## src/rtl/fifo_sync_pkg.sv

```systemverilog
// Shared constants and the pointer-width helper for the fifo_sync block.
// clog2 is evaluated at elaboration to size pointers and the occupancy count.
package fifo_sync_pkg;

  localparam int DEF_WIDTH = 8;
  localparam int DEF_DEPTH = 16;

  function automatic int clog2(input int value);
    int r;
    for (r = 0; (1 << r) < value; r++) begin
    end
    return r;
  endfunction

endpackage

```

## src/rtl/fifo_sync_ram.sv

```systemverilog
// WIDTH x DEPTH storage: one synchronous write port, one asynchronous read port.
// Read data follows raddr_i combinationally; contents are never reset.
module fifo_sync_ram
  import fifo_sync_pkg::*;
#(
  parameter int WIDTH = DEF_WIDTH,
  parameter int DEPTH = DEF_DEPTH,
  parameter int AW    = clog2(DEPTH)
) (
  input  logic             clk,
  input  logic             we_i,
  input  logic [AW-1:0]    waddr_i,
  input  logic [WIDTH-1:0] wdat_i,
  input  logic [AW-1:0]    raddr_i,
  output logic [WIDTH-1:0] rdat_o
);

  logic [WIDTH-1:0] mem_q [DEPTH];

  always_ff @(posedge clk) begin
    if (we_i) begin
      mem_q[waddr_i] <= wdat_i;
    end
  end

  assign rdat_o = mem_q[raddr_i];

endmodule

```

## src/rtl/fifo_sync.sv

```systemverilog
// Single-clock FIFO with occupancy count, almost-full/empty flags, ovf/udf pulses and optional FWFT read.
// Read latency 1 cycle (FWFT=0) or 0 (FWFT=1); writes at full and reads at empty are dropped and flagged.
module fifo_sync
  import fifo_sync_pkg::*;
#(
  parameter int WIDTH     = DEF_WIDTH,
  parameter int DEPTH     = DEF_DEPTH,
  parameter int AFULL_TH  = DEPTH - 2,
  parameter int AEMPTY_TH = 2,
  parameter int FWFT      = 0,
  localparam int AW       = clog2(DEPTH)
) (
  input  logic             clk,
  input  logic             rst_i,
  input  logic [WIDTH-1:0] dat_i,
  input  logic             wen,
  input  logic             ren,
  output logic [WIDTH-1:0] dat_o,
  output logic             full,
  output logic             empty,
  output logic             afull,
  output logic             aempty,
  output logic [AW:0]      count,
  output logic             ovf,
  output logic             udf
);

  localparam logic [AW:0] CNT_FULL  = DEPTH[AW:0];
  localparam logic [AW:0] CNT_AFULL = AFULL_TH[AW:0];
  localparam logic [AW:0] CNT_AEMPT = AEMPTY_TH[AW:0];

  logic [AW-1:0]    wptr_q, wptr_d;
  logic [AW-1:0]    rptr_q, rptr_d;
  logic [AW:0]      count_q, count_d;
  logic             full_q, empty_q, afull_q, aempty_q;
  logic             ovf_q, udf_q;
  logic             wr_acc, rd_acc;
  logic [WIDTH-1:0] rd_dat;

  // Acceptance uses the registered flags only: a same-cycle read never frees a slot at full.
  always_comb begin
    wr_acc  = wen & ~full_q;
    rd_acc  = ren & ~empty_q;
    wptr_d  = wr_acc ? wptr_q + AW'(1) : wptr_q;
    rptr_d  = rd_acc ? rptr_q + AW'(1) : rptr_q;
    count_d = count_q + {{AW{1'b0}}, wr_acc} - {{AW{1'b0}}, rd_acc};
  end

  always_ff @(posedge clk) begin
    if (rst_i) begin
      wptr_q   <= '0;
      rptr_q   <= '0;
      count_q  <= '0;
      full_q   <= 1'b0;
      empty_q  <= 1'b1;
      afull_q  <= 1'b0;
      aempty_q <= 1'b1;
      ovf_q    <= 1'b0;
      udf_q    <= 1'b0;
    end else begin
      wptr_q   <= wptr_d;
      rptr_q   <= rptr_d;
      count_q  <= count_d;
      full_q   <= (count_d == CNT_FULL);
      empty_q  <= (count_d == '0);
      afull_q  <= (count_d >= CNT_AFULL);
      aempty_q <= (count_d <= CNT_AEMPT);
      ovf_q    <= wen & full_q;
      udf_q    <= ren & empty_q;
    end
  end

  fifo_sync_ram #(
    .WIDTH (WIDTH),
    .DEPTH (DEPTH),
    .AW    (AW)
  ) u_ram (
    .clk     (clk),
    .we_i    (wr_acc),
    .waddr_i (wptr_q),
    .wdat_i  (dat_i),
    .raddr_i (rptr_q),
    .rdat_o  (rd_dat)
  );

  if (FWFT != 0) begin : g_fwft
    assign dat_o = rd_dat;
  end else begin : g_reg
    logic [WIDTH-1:0] dout_q;

    always_ff @(posedge clk) begin
      if (rst_i) begin
        dout_q <= '0;
      end else if (rd_acc) begin
        dout_q <= rd_dat;
      end
    end

    assign dat_o = dout_q;
  end

  assign full   = full_q;
  assign empty  = empty_q;
  assign afull  = afull_q;
  assign aempty = aempty_q;
  assign count  = count_q;
  assign ovf    = ovf_q;
  assign udf    = udf_q;

endmodule

```

## config.mk

```make
export PLATFORM = ihp-sg13g2
export DESIGN_NAME = fifo_sync
export DESIGN_NICKNAME = d
export VERILOG_FILES = /design/src/rtl/fifo_sync_pkg.sv /design/src/rtl/fifo_sync_ram.sv /design/src/rtl/fifo_sync.sv
export SDC_FILE = /design/constraint.sdc
export NUM_CORES = 1
export LEC_CHECK = 0
export BUFFER_PORTS_ARGS = -buffer_cell sg13g2_buf_1
export CORE_UTILIZATION = 55
export CTS_CLUSTER_SIZE = 4
export DETAILED_ROUTE_END_ITERATION = 10
export PLACE_DENSITY = 0.81
export SETUP_SLACK_MARGIN = 0.05
export SLEW_MARGIN = 0
export SYNTH_ARGS = -nofsm -noshare
export SYNTH_HDL_FRONTEND = slang
export SYNTH_SLANG_ARGS = --single-unit
```

## constraint.sdc

```tcl
create_clock -name clk -period 2.99 [get_ports clk]
set_input_delay 0.299 -clock clk [delete_from_list [all_inputs] [get_ports clk]]
set_output_delay 0.299 -clock clk [all_outputs]
set_load 0.05 [all_outputs]
```

# Word-level counts from Yosys, hierarchy flattened
# Memories as Yosys holds them, arrays and structs flattened. A register that Yosys moved wholly into a read port is not among the register bits.
# Cells that the tools add are included.
# totals
ramBits	128
word_cells	26
ff_bits	19
n_memories	1
# classes
addsub	4
eq_ne	1
reduce_logical	1
muxes	2
bitwise	6
n_lt_le_gt_ge	2
# mem_list
name	depth	word_bits	read_ports	rd_ports_with_merged_regs	wr	line	source
u_ram.mem_q	16	8	1	1	1	fifo_sync_ram.sv:18	logic [WIDTH-1:0] mem_q [DEPTH];
# op_table
operator	count
4-bit by 1-bit adder with 4-bit output (second input constant)	2
5-bit by 1-bit adder with 5-bit output	1
5-bit equality test (second input constant)	1
5-bit by 4-bit greater-or-equal comparator with 1-bit output (second input constant)	1
5-bit by 2-bit <= comparator with 1-bit output (second input constant)	1
5-bit zero test	1
5-bit by 1-bit subtractor with 5-bit output	1
1-bit AND	4
1-bit 2-to-1 mux	2
1-bit NOT	2

# Depth between registers and ports, before layout
# Gate-level depths: netlist of run 1.
# logic_depth
depth_word	5
ltp_mapped	8
mapped_depth_nobuf	5

# Modules after synthesis
# A second synthesis of run 1 with hierarchy kept.
# hier_totals
hier_cells	523
area_unflattened_um2	13366.0
# by_module_without_submodules
module	instances	seq_area_each_um2	area_each_um2	cells_each
fifo_sync_ram	1	6270.6	10922.1	386
fifo_sync	1	1322.7	2443.9	137

# Worst setup path after synthesis of run 1
# OpenSTA, ideal clock, no wires.
# synth_timing
kind	register to register
start	reg count_q[1] (netlist: count[1])
end	reg full_q (netlist: full)
required_ps	2854
t_arrival_ps	1067
synth_period_minus_slack_ps	1203
slack_ps	1787
stages_incl_launch_ff	7
cell_sequence	dfrbpq_1 -> buf_8 -> inv_2 -> nor4_2 -> a22oi_1 -> xor2_1 -> nor4_2
# synth_between
elab_chain_cells	3
# synth_rtl
element	line	source
from (decl)	fifo_sync.sv:34	logic [AW:0] count_q, count_d;
from (signal assigned)	fifo_sync.sv:63	count_q <= count_d;
5-bit by 1-bit adder with 5-bit output	fifo_sync.sv:46	count_d = count_q + {{AW{1'b0}}, wr_acc} - {{AW{1'b0}}, rd_acc};
5-bit by 1-bit subtractor with 5-bit output	fifo_sync.sv:46	
5-bit equality test	fifo_sync.sv:64	full_q <= (count_d == CNT_FULL);
to (signal assigned)	fifo_sync.sv:64	
to (decl)	fifo_sync.sv:35	logic full_q, empty_q, afull_q, aempty_q;
# Every way passes these cells.
# A chain may end at the register's enable or synchronous reset.

# Final worst setup path of run 1
# layout_timing
start	reg full_q (netlist: full)
end	mem u_ram.mem_q[3][4] (netlist name)
# layout_between
elab_chain_cells	4
# layout_rtl
element	line	source
1-bit NOT	fifo_sync.sv:42	wr_acc = wen & ~full_q;
1-bit AND	fifo_sync.sv:42	
1-bit 2-to-1 mux	fifo_sync_ram.sv:21	if (we_i) begin
1-bit 2-to-1 mux (implied by the code)	fifo_sync_ram.sv:22	mem_q[waddr_i] <= wdat_i;
to (decl)	fifo_sync_ram.sv:18	
# Every way passes these cells.

==> PnR_summary.wiki, run 1 <==
{| class="wikitable"
! Metric !! Value
|-
| Syn. warnings || 1
|-
| Worst Skew || 0.00535 ns
|-
| Tcrit/Tclk final || 53.9%
|-
| Largest voltage drop on the vdd net || approximately 0.0041 V
|-
| Pin count of the biggest net entering global routing || 17
|-
| Worst-Margin Slew || around 0.93 ns
|-
| Leakage || around 590 nW
|-
| Required arrival time at the worst endpoint || ~3.2 ns
|-
| Routed vias/inst || slightly below 6
|-
| Unrepaired setup endpoints after global routing || false
|-
| Seq pwr share || between 50% and 60%
|-
| Wire length per cell || between 20 and 30 µm
|-
| Leading cell type by number of instances after synthesis || sg13g2_dfrbpq_1
|-
| Largest cells by area after synthesis || sg13g2_dfrbpq_1 57%, sg13g2_mux2_1 19%, sg13g2_mux4_1 5.4%
|-
| # port buffers || 30
|-
| Overflow after GRT || 0
|-
| Relative area change from synthesis to final layout || 18.7%
|-
| Filler cell count || between 1000 and 1500
|-
| Clock latency of the later-clocked register in the worst-skew pair || 0.37 ns
|-
| Synth area leader || sg13g2_dfrbpq_1
|-
| Part of the Yosys area used for sequential elements || between 50% and 60%
|-
| Starting density of the core || a little under three fifths
|-
| Path type of the worst setup path || reg -> reg
|-
| Hpwl dp || about 16 mm
|-
| Compound-Gate Fraction of Synth Area || 4.29%
|-
| Area of the core region || approximately 24000 µm²
|-
| Synthesis-stage register bit count || 155
|-
| Normalized max-slew margin || a little over three fifths
|-
| Xor-xnor portion of the synthesized cell area || about 1.1%
|-
| Metal4 Routed Length || 590 µm
|-
| Outcome || complete, but fails checks
|-
| Power share of the combinational group || around 9.9%
|-
| Overall Global Routing Usage || 8.19%
|-
| Metal4 routing resource usage after global routing || 0.0733%
|-
| Sum of internal, switching and leakage power || between 0.006 and 0.007 W
|-
| TritonCTS Buffers || between 40 and 50
|-
| Via count of the first global-routing pass || around 5000
|-
| Number of antenna diodes || 0
|-
| Sw Share || between 15 and 20%
|-
| Num rows || 40
|-
| Most used flip-flop cell after synthesis || sg13g2_dfrbpq_1
|-
| Power Internal || between 0.005 and 0.006 W
|-
| Final standard cell utilization of the core || 67.7%
|-
| Cell area after synthesis || 13400 µm²
|-
| DRC Markers || 0
|-
| Detailed-route wire length || between 20 and 25 mm
|-
| Unique cell type count in the Yosys netlist || 35
|-
| Power Dens Cells || approximately 380 nW/µm²
|-
| Die Footprint || 36500 µm²
|-
| Series of cell instances along the critical path || nor2b_2 > nand3_1 > nor2b_1 > mux2_1
|-
| Final Critical Period || 1.61 ns
|-
| Failing checks || max-fanout violations
|-
| Largest family of logic cells by synthesized area || multiplexers
|-
| Number of cells on the worst hold path || 3
|-
| Max-slew violation count || 0
|-
| Count of instances resized after the clock tree is built || 0
|-
| Clock power share || between 30% and 40%
|-
| Metal3 Usage GRT || between 10% and 20%
|-
| Crit start category || register
|-
| Crit-path max FO || 8
|-
| TritonCTS sink count || around 160
|-
| Residual antenna-violating net count after detailed routing || 0
|-
| Multiplexer area fraction after synthesis || 24.4%
|-
| Number of design-rule violations left by the first detailed-router iteration || 170
|-
| Total vias in the final route || between 4000 and 5000
|-
| Num tapcells || 0
|-
| I/O pins || 31
|-
| Count of final hold-check violations || 0
|-
| Max clock buf depth || 3
|-
| CP max stage delay || 0.61 ns
|-
| Area of the multi-input gates || 5140 µm²
|-
| Sum of routed wire segments on Metal2 || approximately 11 mm
|-
| Height of the die || about 190 µm
|-
| Metal2 global-route usage || 20.1%
|-
| Most heavily used metal layer in global routing || Metal2
|-
| Simple-gate share of the synthesized area || under 10%
|-
| Number of nets at the end of the flow || 800
|-
| Placer Congestion || 0.454
|-
| Wire length on Metal3 || about 9.4 mm
|-
| Arrival time worst endpoint || about 1.9 ns
|-
| Share of final-layout standard cells stronger than drive strength 1 || 8.47%
|-
| Number of buffers inserted for hold repair after clock tree synthesis || 0
|-
| H-tree levels || 5
|-
| Max-fanout violation count || 1
|-
| CP Capture Type || register
|-
| Post-CTS setup buffers || 0
|-
| DRT Pass-1 Iters || 4
|-
| Max Fclk || approximately 0.62 GHz
|-
| Most numerous cell types in the synthesized netlist || 155 x sg13g2_dfrbpq_1, 140 x sg13g2_mux2_1, 26 x sg13g2_nor2_1, 23 x sg13g2_nand2_1, 22 x sg13g2_a21oi_1
|-
| Area used by sequential logic in the layout || ~7600 µm²
|-
| TritonCTS clock tree || done
|-
| Proportion of netlist area held by the largest area contributor || a little under three fifths
|-
| Horiz. Die Dim || 191 µm
|-
| Total net switching power || between 0.001 and 0.0015 W
|-
| Max cap viols || 0
|-
| FF-to-FF path depth || 4
|-
| Syn Area/Cell || between 20 and 25 µm²
|-
| Slowest cell on the critical path || sg13g2_nor2b_1
|-
| Post-synthesis instance total || about 570
|-
| First-pass GRT wire length || around 34 mm
|-
| Class of the worst hold path || in -> reg
|-
| Root buf cell || sg13g2_buf_8
|-
| Setup_tns || 0 ns
|-
| Clock-pin slew on the worst setup and hold paths || ~0.02 ns
|-
| Initial antenna violation count || 0
|-
| Total of endpoints with negative setup slack in the final report || 0
|}
==> logic make-up (layout without fill, tap and decap cells) <==
family,after synthesis,in the layout
compound gates,59,59
xor+xnor,10,10
buf+inv,61,127
flops,155,155
mux,159,159
other cells,1,155
simple gates,126,126
==> per-layer routing <==
layer   part of all wire (%)  vias to the layer above
Metal2                    54                     2110
Metal5                     0                        -
Metal1                     -                     2439
Metal4                   2.8                        0
Metal3                    44                       96
==> stage by stage <==
stage	cell area (µm²)	hold slack, ns	setup WS (ns)	cells
6_report	15900	0.112	1.38	791
5_1_grt	15900	0.106	1.26	791
4_1_cts	15900	0.104	1.37	791
3_5_place_dp	14400	0.306	1.15	737
3_3_place_gp	14400	0.293	1.20	737
2_1_floorplan	14500	0.297	1.79	725
==> sequential cells by signal, indices dropped and copies added (netlist names) <==
register,count
aempty,1
empty,1
count,5
ovf,1
full,1
wptr_q,4
udf,1
rptr_q,4
dat_o,8
u_ram.mem_q,128
afull,1
==> final cells by class <==
type                       instances  share of cell area, %
sequential                       155                   47.7
timing repair buffer              67                   3.07
clock buffer                      49                   9.45
multi-input combinational        354                   32.3
inverter                           6                  0.217
clock inverter                     5                  0.171
tie                              155                   7.07
==> worst max-delay path: cells and delay by family, from the launching register on <==
family	cells	cell delay (ns)
DFF	1	0.19
and+or+nand+nor	3	1.01
muxes	1	0.28
==> power groups by stage <==
stage          combinational, W  clock (W)  sequential [W]
3_5_place_dp           0.000597          0         0.00322
4_1_cts                0.000603    0.00230         0.00320
6_report               0.000601    0.00228         0.00320
2_1_floorplan          0.000456          0         0.00325
5_1_grt                0.000653    0.00239         0.00322
3_3_place_gp           0.000583          0         0.00321
==> placed cells by master (no fill, tap or decap), types with 2 or more instances in the layout <==
| cell | n |
|---|---|
| sg13g2_dfrbpq_1 | 155 |
| sg13g2_tiehi | 155 |
| sg13g2_mux2_1 | 140 |
| sg13g2_buf_1 | 66 |
| sg13g2_buf_8 | 33 |
| sg13g2_nor2_1 | 26 |
| sg13g2_nand2_1 | 23 |
| sg13g2_a21oi_1 | 22 |
| sg13g2_mux4_1 | 19 |
| sg13g2_o21ai_1 | 18 |
| sg13g2_nand3_1 | 16 |
| sg13g2_a22oi_1 | 16 |
| sg13g2_buf_16 | 16 |
| sg13g2_nand2b_1 | 14 |
| sg13g2_inv_1 | 10 |
| sg13g2_and2_1 | 10 |
| sg13g2_nor2b_1 | 7 |
| sg13g2_nor3_1 | 6 |
| sg13g2_xnor2_1 | 6 |
| sg13g2_nor2b_2 | 4 |
| sg13g2_xor2_1 | 4 |
| sg13g2_nor2_2 | 3 |
| sg13g2_nand2b_2 | 3 |
| sg13g2_nor3_2 | 3 |
| sg13g2_a21o_1 | 3 |
| sg13g2_or2_1 | 2 |
| sg13g2_nand3b_1 | 2 |
| sg13g2_nor4_2 | 2 |
==> worst paths after layout <==
| check | from | end | slack, ns |
|---|---|---|---|
| max | full | u_ram.mem_q[3][4] | 1.38 |
| min reg2reg | full | ovf | 0.31 |
| min | wen | ovf | 0.11 |
| max reg2reg | full | u_ram.mem_q[3][4] | 1.38 |
(Power assumes the default switching activity.)
==> run 2, diff against run 1 <==
--- a/config.mk
+++ b/config.mk
@@ -5,11 +5,12 @@
 export SDC_FILE = /design/constraint.sdc
 export NUM_CORES = 1
 export LEC_CHECK = 0
+export ABC_AREA = 1
 export BUFFER_PORTS_ARGS = -buffer_cell sg13g2_buf_1
 export CORE_UTILIZATION = 55
 export CTS_CLUSTER_SIZE = 4
 export DETAILED_ROUTE_END_ITERATION = 10
-export PLACE_DENSITY = 0.81
+export PLACE_DENSITY = 0.84
 export SETUP_SLACK_MARGIN = 0.05
 export SLEW_MARGIN = 0
 export SYNTH_ARGS = -nofsm -noshare
==> constraint.sdc (replaced) <==
create_clock -name clk -period 1.35 [get_ports clk]
set_input_delay 0.135 -clock clk [delete_from_list [all_inputs] [get_ports clk]]
set_output_delay 0.135 -clock clk [all_outputs]
set_load 0.05 [all_outputs]
==> run 2 against run 1 <==
Effect of this change:
- the flow still finishes with violations (max-fanout violations)
- via count is 41% higher
- critical path type unchanged
- global-route usage is 2.3 points higher
- cell count up 40%
- worst setup slack worse by 1.3 ns
- clock power increased by 120%
- clock skew is 0.00092 ns higher
- routed wire length grew 31%
- total power is 120% higher
- hold slack lost 0.096 ns
- core utilization up 3.1 points
- non-clock buffer count increased by 70
- sequential share of layout area fell by 1.9 points
==> PnR_summary.wiki, run 2 <==
{| class="wikitable"
! Metric !! Value
|-
| Outcome || complete, but fails checks
|-
| Failing checks || max-fanout violations
|-
| Normalized max-slew margin || between 80% and 90%
|-
| Synth area leader || sg13g2_dfrbpq_1
|-
| Final Critical Period || ~1.3 ns
|-
| Pin count of the biggest net entering global routing || 17
|-
| Synthesis-stage register bit count || around 160
|-
| Count of final hold-check violations || 0
|-
| Height of the die || between 150 and 200 µm
|-
| Sum of routed wire segments on Metal2 || 14.4 mm
|-
| Final standard cell utilization of the core || a little over two thirds
|-
| Slowest cell on the critical path || sg13g2_dfrbpq_1
|-
| Crit-path max FO || 8
|-
| Class of the worst hold path || in -> reg
|-
| Hpwl dp || about 20 mm
|-
| Max clock buf depth || 3
|-
| Area used by sequential logic in the layout || 7600 µm²
|-
| Starting density of the core || 56.9%
|-
| Placer Congestion || between 0.4 and 0.5
|-
| I/O pins || 31
|-
| Num tapcells || 0
|-
| Largest cells by area after synthesis || sg13g2_dfrbpq_1 57%, sg13g2_o21ai_1 9.3%, sg13g2_nand2_1 8.9%
|-
| Residual antenna-violating net count after detailed routing || 0
|-
| Area of the multi-input gates || between 5000 and 6000 µm²
|-
| DRT Pass-1 Iters || 4
|-
| Number of antenna diodes || 0
|-
| Via count of the first global-routing pass || roughly 6500
|-
| Part of the Yosys area used for sequential elements || a little under three fifths
|-
| Most used flip-flop cell after synthesis || sg13g2_dfrbpq_1
|-
| Number of buffers and inverters on the critical path || 4
|-
| Worst Skew || ~0.0063 ns
|-
| Number of design-rule violations left by the first detailed-router iteration || between 500 and 600
|-
| # port buffers || 30
|-
| Filler cell count || 1047
|-
| Required arrival time at the worst endpoint || between 1.5 and 2 ns
|-
| Metal4 Routed Length || between 1.5 and 2 mm
|-
| H-tree levels || 5
|-
| Detailed-route wire length || about 28 mm
|-
| Max FFs per register || 128
|-
| Post-route cell area || roughly 17000 µm²
|-
| Power share of the combinational group || roughly a tenth
|-
| Max cap viols || 0
|-
| CP max stage delay || about 0.20 ns
|-
| Syn. warnings || 1
|-
| Power Internal || 0.0108 W
|-
| Series of cell instances along the critical path || inv_1 > nand2_2 > nor2_2 > buf_1 > nand3_1 > buf_4 > buf_1 > o21ai_1
|-
| Total of endpoints with negative setup slack in the final report || 0
|-
| Number of nets at the end of the flow || ~1100
|-
| First-pass GRT wire length || 43.5 mm
|-
| Cell area after synthesis || 13300 µm²
|-
| Wire length on Metal3 || ~12 mm
|-
| Sw Share || between 15 and 20%
|-
| Wire length per cell || around 25 µm
|-
| Post-synthesis instance total || just over 800
|-
| Overall Global Routing Usage || around a tenth
|-
| TritonCTS sink count || ~160
|-
| Max-fanout violation count || 1
|-
| Largest voltage drop on the vdd net || 0.00955 V
|-
| Root buf cell || sg13g2_buf_8
|-
| Routed vias/inst || slightly below 6
|-
| Max Fclk || roughly 0.8 GHz
|-
| DRC Markers || 0
|-
| Unrepaired setup endpoints after global routing || true
|-
| Power Dens Cells || just over 800 nW/µm²
|-
| Family of cells with the greatest summed delay on the critical path || buffers and inverters
|-
| Seq pwr share || between 50% and 60%
|-
| CP Capture Type || register
|-
| Tcrit/Tclk final || between 90% and 100%
|-
| Clock latency of the later-clocked register in the worst-skew pair || around 0.37 ns
|-
| TritonCTS clock tree || done
|-
| Share of final-layout standard cells stronger than drive strength 1 || between 10 and 15%
|-
| Most used cells in the layout excluding fill and tap cells || 162 x sg13g2_nand2_1, 155 x sg13g2_tiehi, 154 x sg13g2_dfrbpq_1
|-
| Proportion of netlist area held by the largest area contributor || 56.9%
|-
| Total net switching power || roughly 0.0027 W
|-
| Initial antenna violation count || 0
|-
| Die Footprint || 36400 µm²
|-
| Most numerous cell types in the synthesized netlist || 163 x sg13g2_nand2_1, 155 x sg13g2_dfrbpq_1, 136 x sg13g2_o21ai_1, 82 x sg13g2_nand3_1, 58 x sg13g2_nand2b_1
|-
| Arrival time worst endpoint || around 1.5 ns
|-
| Register ranked first by flip-flop count || u_ram.mem_q
|-
| TritonCTS Buffers || roughly 50
|-
| Relative area change from synthesis to final layout || 24.4%
|-
| Clock-pin slew on the worst setup and hold paths || roughly 0.030 ns
|-
| Horiz. Die Dim || around 190 µm
|-
| Leading cell type by number of instances after synthesis || sg13g2_nand2_1
|-
| Unique cell type count in the Yosys netlist || 27
|-
| Overflow after GRT || 0
|-
| Max-slew violation count || 0
|-
| Area of the core region || around 23000 µm²
|-
| Syn Area/Cell || approximately 16 µm²
|-
| Clock power share || 38.0%
|-
| Leakage || 539 nW
|-
| Leading cell type in the layout, fill and taps excluded || sg13g2_nand2_1
|-
| Worst-Margin Slew || approximately 0.28 ns
|-
| Cell Area, Placed || 14900 µm²
|-
| Crit start category || register
|-
| Dominant cell type by count on the critical path || sg13g2_buf_1
|-
| Path type of the worst setup path || reg -> reg
|-
| Num rows || 40
|-
| Total vias in the final route || about 6500
|}
run 2: cell count changes after synthesis, sizes merged, moves of 7 or more:
cell,before,now
and2,10,3
nand2,24,184
a21oi,22,51
nand3,16,82
nor2,29,41
mux4,19,0
inv,6,27
o21ai,18,136
mux2,140,0
nand2b,17,59
a22oi,16,5
nor2b,11,4
run 2: per-stage QoR:
stage | std cells | hold WS [ns] | TNS (ns) | power [W] | setup slack [ns]
4_1_cts | 1103 | 0.0112 | 0 | 0.0134 | 0.0861
6_report | 1110 | 0.0167 | 0 | 0.0134 | 0.0986
3_5_place_dp | 1043 | 0.281 | 0 | 0.00830 | 0.0820
5_1_grt | 1110 | 0.00907 | -0.0163 | 0.0139 | -0.00900
3_3_place_gp | 1043 | 0.275 | 0 | 0.00826 | 0.160
2_1_floorplan | 978 | 0.193 | 0 | 0.00795 | 0.166
run 2: per-layer routing:
layer / GRT usage [%] / share of wire, % / up-vias
Metal3: 15.9 / 43 / 258
Metal5: 0.0291 / 0.21 / -
Metal2: 26.7 / 51 / 2980
Metal1: - / - / 3288
Metal4: 0.478 / 5.9 / 13
run 2: logic make-up after synthesis:
group	count (synthesis)	synth area share (%)
buffers and inverters	86	5.20
XOR/XNOR	2	0.218
other	1	0.0544
AND/OR/NAND/NOR	384	23.9
flip-flops	155	56.9
AO/OA/AOI/OAI	196	13.6
run 2: timing repair:
action,in CTS,in global routing
endpoints found under the hold margin,6,0
hold buffers,6,0
resized for setup,0,7
setup buffers,0,7
endpoints found under the setup margin,0,18
run 2: worst register-to-register path: cells and delay by family, from the launching register on:
family	cells	stage delay (ns)
AO/OA/AOI/OAI	1	0.12
buffers and inverters	4	0.44
flip-flops	1	0.20
AND/OR/NAND/NOR	3	0.35
run 2: path summary, 6_finish.rpt:
check	startpoint	end	slack (ns)	cells past startpoint
max	full	u_ram.mem_q[0][6]	0.1	8
min	dat_i[2]	u_ram.mem_q[2][2]	0.02	3
max reg2reg	full	u_ram.mem_q[0][6]	0.1	8
min reg2reg	u_ram.mem_q[8][7]	u_ram.mem_q[8][7]	0.29	2
run 2: power by group through the flow:
stage	combinational [W]	clock (W)	sequential, W
global placement	0.00119	0	0.00707
floorplan	0.000782	0	0.00716
CTS	0.00126	0.00513	0.00704
finish	0.00130	0.00511	0.00704
detailed placement	0.00122	0	0.00708
global route	0.00143	0.00537	0.00707
run 2: final cells by class:
type	instances	share of cell area (%)
sequential	155	45.8
multi-input combinational	582	30.4
clock buffer	49	9.06
timing repair buffer	137	6.84
tie	155	6.78
inverter	27	0.940
clock inverter	5	0.164
==> run 3, diff against run 2 <==
--- a/config.mk
+++ b/config.mk
@@ -11,6 +11,7 @@
 export CTS_CLUSTER_SIZE = 4
 export DETAILED_ROUTE_END_ITERATION = 10
 export PLACE_DENSITY = 0.84
+export RECOVER_POWER = 50
 export SETUP_SLACK_MARGIN = 0.05
 export SLEW_MARGIN = 0
 export SYNTH_ARGS = -nofsm -noshare
==> run 3 against run 2 <==
Effect of this change:
- the run still ends with max-fanout violations unresolved
- total power about the same
- worst setup slack got worse by 0.016 ns
- core utilization fell by 0.21 points
- hold slack about the same
- sequential power about the same
- combinational power barely moved
- clock power about the same
- count of clock-buffer cells in the layout stayed put
- critical path type is now in -> reg
- highest routed layer unchanged
==> PnR_summary.wiki, run 3 (synthesis results as in run 2) <==
{| class="wikitable"
! Metric !! Value
|-
| Outcome || complete, but fails checks
|-
| Failing checks || max-fanout violations
|-
| Final hold slack || around 0.017 ns
|-
| Slowest cell on the critical path || sg13g2_dlygate4sd3_1
|-
| Placer Congestion || approximately 0.49
|-
| Sum of internal, switching and leakage power || 0.0134 W
|-
| DRT Pass-1 Iters || 4
|-
| Series of cell instances along the critical path || dlygate4sd3_1 > buf_1 > inv_1 > nor2_2 > nand2_2 > nor2_2 > nand2_1 > buf_1 > o21ai_1
|-
| Family of cells with the greatest summed delay on the critical path || buffers and inverters
|-
| Root buf cell || sg13g2_buf_8
|-
| Final Critical Period || between 1 and 1.5 ns
|-
| Horiz. Die Dim || roughly 190 µm
|-
| TritonCTS Buffers || 49
|-
| Filler cell count || approximately 1100
|-
| Pin count of the biggest net entering global routing || 17
|-
| Overall Global Routing Usage || between 10% and 20%
|-
| Overflow after GRT || 0
|-
| Crit-path max FO || 8
|-
| Cell Area, Placed || between 10000 and 15000 µm²
|-
| Wire length per cell || approximately 25 µm
|-
| Leakage || roughly 540 nW
|-
| TritonCTS sink count || ~160
|-
| Worst-Margin Slew || approximately 0.27 ns
|-
| Setup_tns || 0 ns
|-
| Die Footprint || between 30000 and 40000 µm²
|-
| CP max stage delay || between 0.3 and 0.4 ns
|-
| Num tapcells || 0
|-
| Number of design-rule violations left by the first detailed-router iteration || 430
|-
| Required arrival time at the worst endpoint || approximately 1.6 ns
|-
| Number of antenna diodes || 0
|-
| Height of the die || about 190 µm
|-
| Max-slew violation count || 0
|-
| Clock latency of the later-clocked register in the worst-skew pair || 0.37 ns
|-
| Total vias in the final route || ~6500
|-
| CP Capture Type || register
|-
| Power Dens Cells || 812 nW/µm²
|-
| Hpwl dp || 20.3 mm
|-
| Max cap viols || 0
|-
| Leading cell type in the layout, fill and taps excluded || sg13g2_nand2_1
|-
| Max clock buf depth || 3
|-
| Count of final hold-check violations || 0
|-
| Largest voltage drop on the vdd net || approximately 0.0094 V
|-
| Max-fanout violation count || 1
|-
| DP Worst Slack || 0.0820 ns
|-
| Post-route cell area || approximately 17000 µm²
|-
| Register ranked first by flip-flop count || u_ram.mem_q
|-
| Routed vias/inst || 5.87
|-
| DRC Markers || 0
|-
| Class of the worst hold path || in -> reg
|-
| Path type of the worst setup path || in -> reg
|-
| Most used cells in the layout excluding fill and tap cells || 169 x sg13g2_nand2_1, 155 x sg13g2_tiehi, 154 x sg13g2_dfrbpq_1
|-
| TritonCTS clock tree || done
|-
| Arrival time worst endpoint || about 1.5 ns
|-
| I/O pins || 31
|-
| Worst Skew || just over 0.006 ns
|-
| Area of the core region || approximately 23000 µm²
|-
| Detailed-route wire length || roughly 28 mm
|-
| Num rows || 40
|-
| First-pass GRT wire length || between 40 and 50 mm
|-
| Via count of the first global-routing pass || between 6000 and 7000
|-
| Max FFs per register || roughly 130
|-
| Unrepaired setup endpoints after global routing || true
|-
| H-tree levels || 5
|-
| Share of final-layout standard cells stronger than drive strength 1 || around 8.8%
|-
| Crit start category || input pin
|-
| Starting density of the core || between 50 and 60%
|-
| Tcrit/Tclk final || 93.9%
|-
| Initial antenna violation count || 0
|-
| Residual antenna-violating net count after detailed routing || 0
|-
| Relative area change from synthesis to final layout || 24.1%
|-
| Normalized max-slew margin || between 80% and 90%
|-
| Number of nets at the end of the flow || around 1100
|-
| Total of endpoints with negative setup slack in the final report || 0
|-
| Clock-pin slew on the worst setup and hold paths || around 0.020 ns
|-
| Worst setup slack after layout || 0.0824 ns
|-
| Number of buffers and inverters on the critical path || 4
|-
| # port buffers || 30
|-
| Max Fclk || 0.789 GHz
|}
## run 3: cell count changes in the layout (fill, tap and decap cells not counted)
| cell | change |
|---|---|
| sg13g2_buf_1 | +7 |
| sg13g2_nand2_1 | +7 |
| sg13g2_nand2_2 | -7 |
| sg13g2_buf_2 | -5 |
| sg13g2_buf_4 | -2 |
## run 3: routing by layer
layer   vias up  global-route usage [%]  wire [µm]
Metal5        -                  0.0291         59
Metal4        8                   0.478       1560
Metal3      230                    15.9      12000
Metal2     2994                    26.7      14500
Metal1     3288                       -          -
## run 3: metrics by stage
step	cells	utilization, %
after detailed placement	1043	63.5
after global routing	1110	70.6
after global placement	1043	63.5
after floorplan	978	-
final	1110	70.6
after CTS	1103	70.4
## run 3: report_power, final
| part | switching, W | internal (W) |
|---|---|---|
| clock | 0.00158 | 0.00352 |
| sequential | 0.000191 | 0.00685 |
| combinational | 0.000868 | 0.000426 |
| total | 0.00264 | 0.0108 |
## run 3: final cells by class
class                           instances  area, µm²  area share, %
Clock inverter                          5       27.2          0.164
Timing Repair Buffer                  137       1110           6.72
Inverter                               27        156          0.943
Clock buffer                           49       1500           9.09
Multi-Input combinational cell        582       5030           30.4
Tie cell                              155       1120           6.80
Sequential cell                       155       7600           45.9
## run 3: worst register-to-register path: stages (launching register included)
cell	delay [ns]
sg13g2_dfrbpq_1	0.20
sg13g2_inv_1	0.07
sg13g2_nand2_2	0.09
sg13g2_nor2_2	0.17
sg13g2_buf_1	0.12
sg13g2_nand3_1	0.10
sg13g2_buf_4	0.11
sg13g2_buf_1	0.14
sg13g2_o21ai_1	0.12
## run 3: path summary, 6_finish.rpt
| path | startpoint | end | slack [ns] | cells past startpoint |
|---|---|---|---|---|
| min reg2reg | u_ram.mem_q[8][7] | u_ram.mem_q[8][7] | 0.29 | 2 |
| max | wen | u_ram.mem_q[9][7] | 0.08 | 9 |
| max reg2reg | full | u_ram.mem_q[0][6] | 0.09 | 8 |
| min | dat_i[2] | u_ram.mem_q[2][2] | 0.02 | 3 |
## run 3: repair_timing
action	4_1_cts	5_1_grt
endpoints found under the hold margin	6	0
hold buffers	6	0
endpoints found under the setup margin	0	18
setup buffers	0	7
resized for setup	0	7
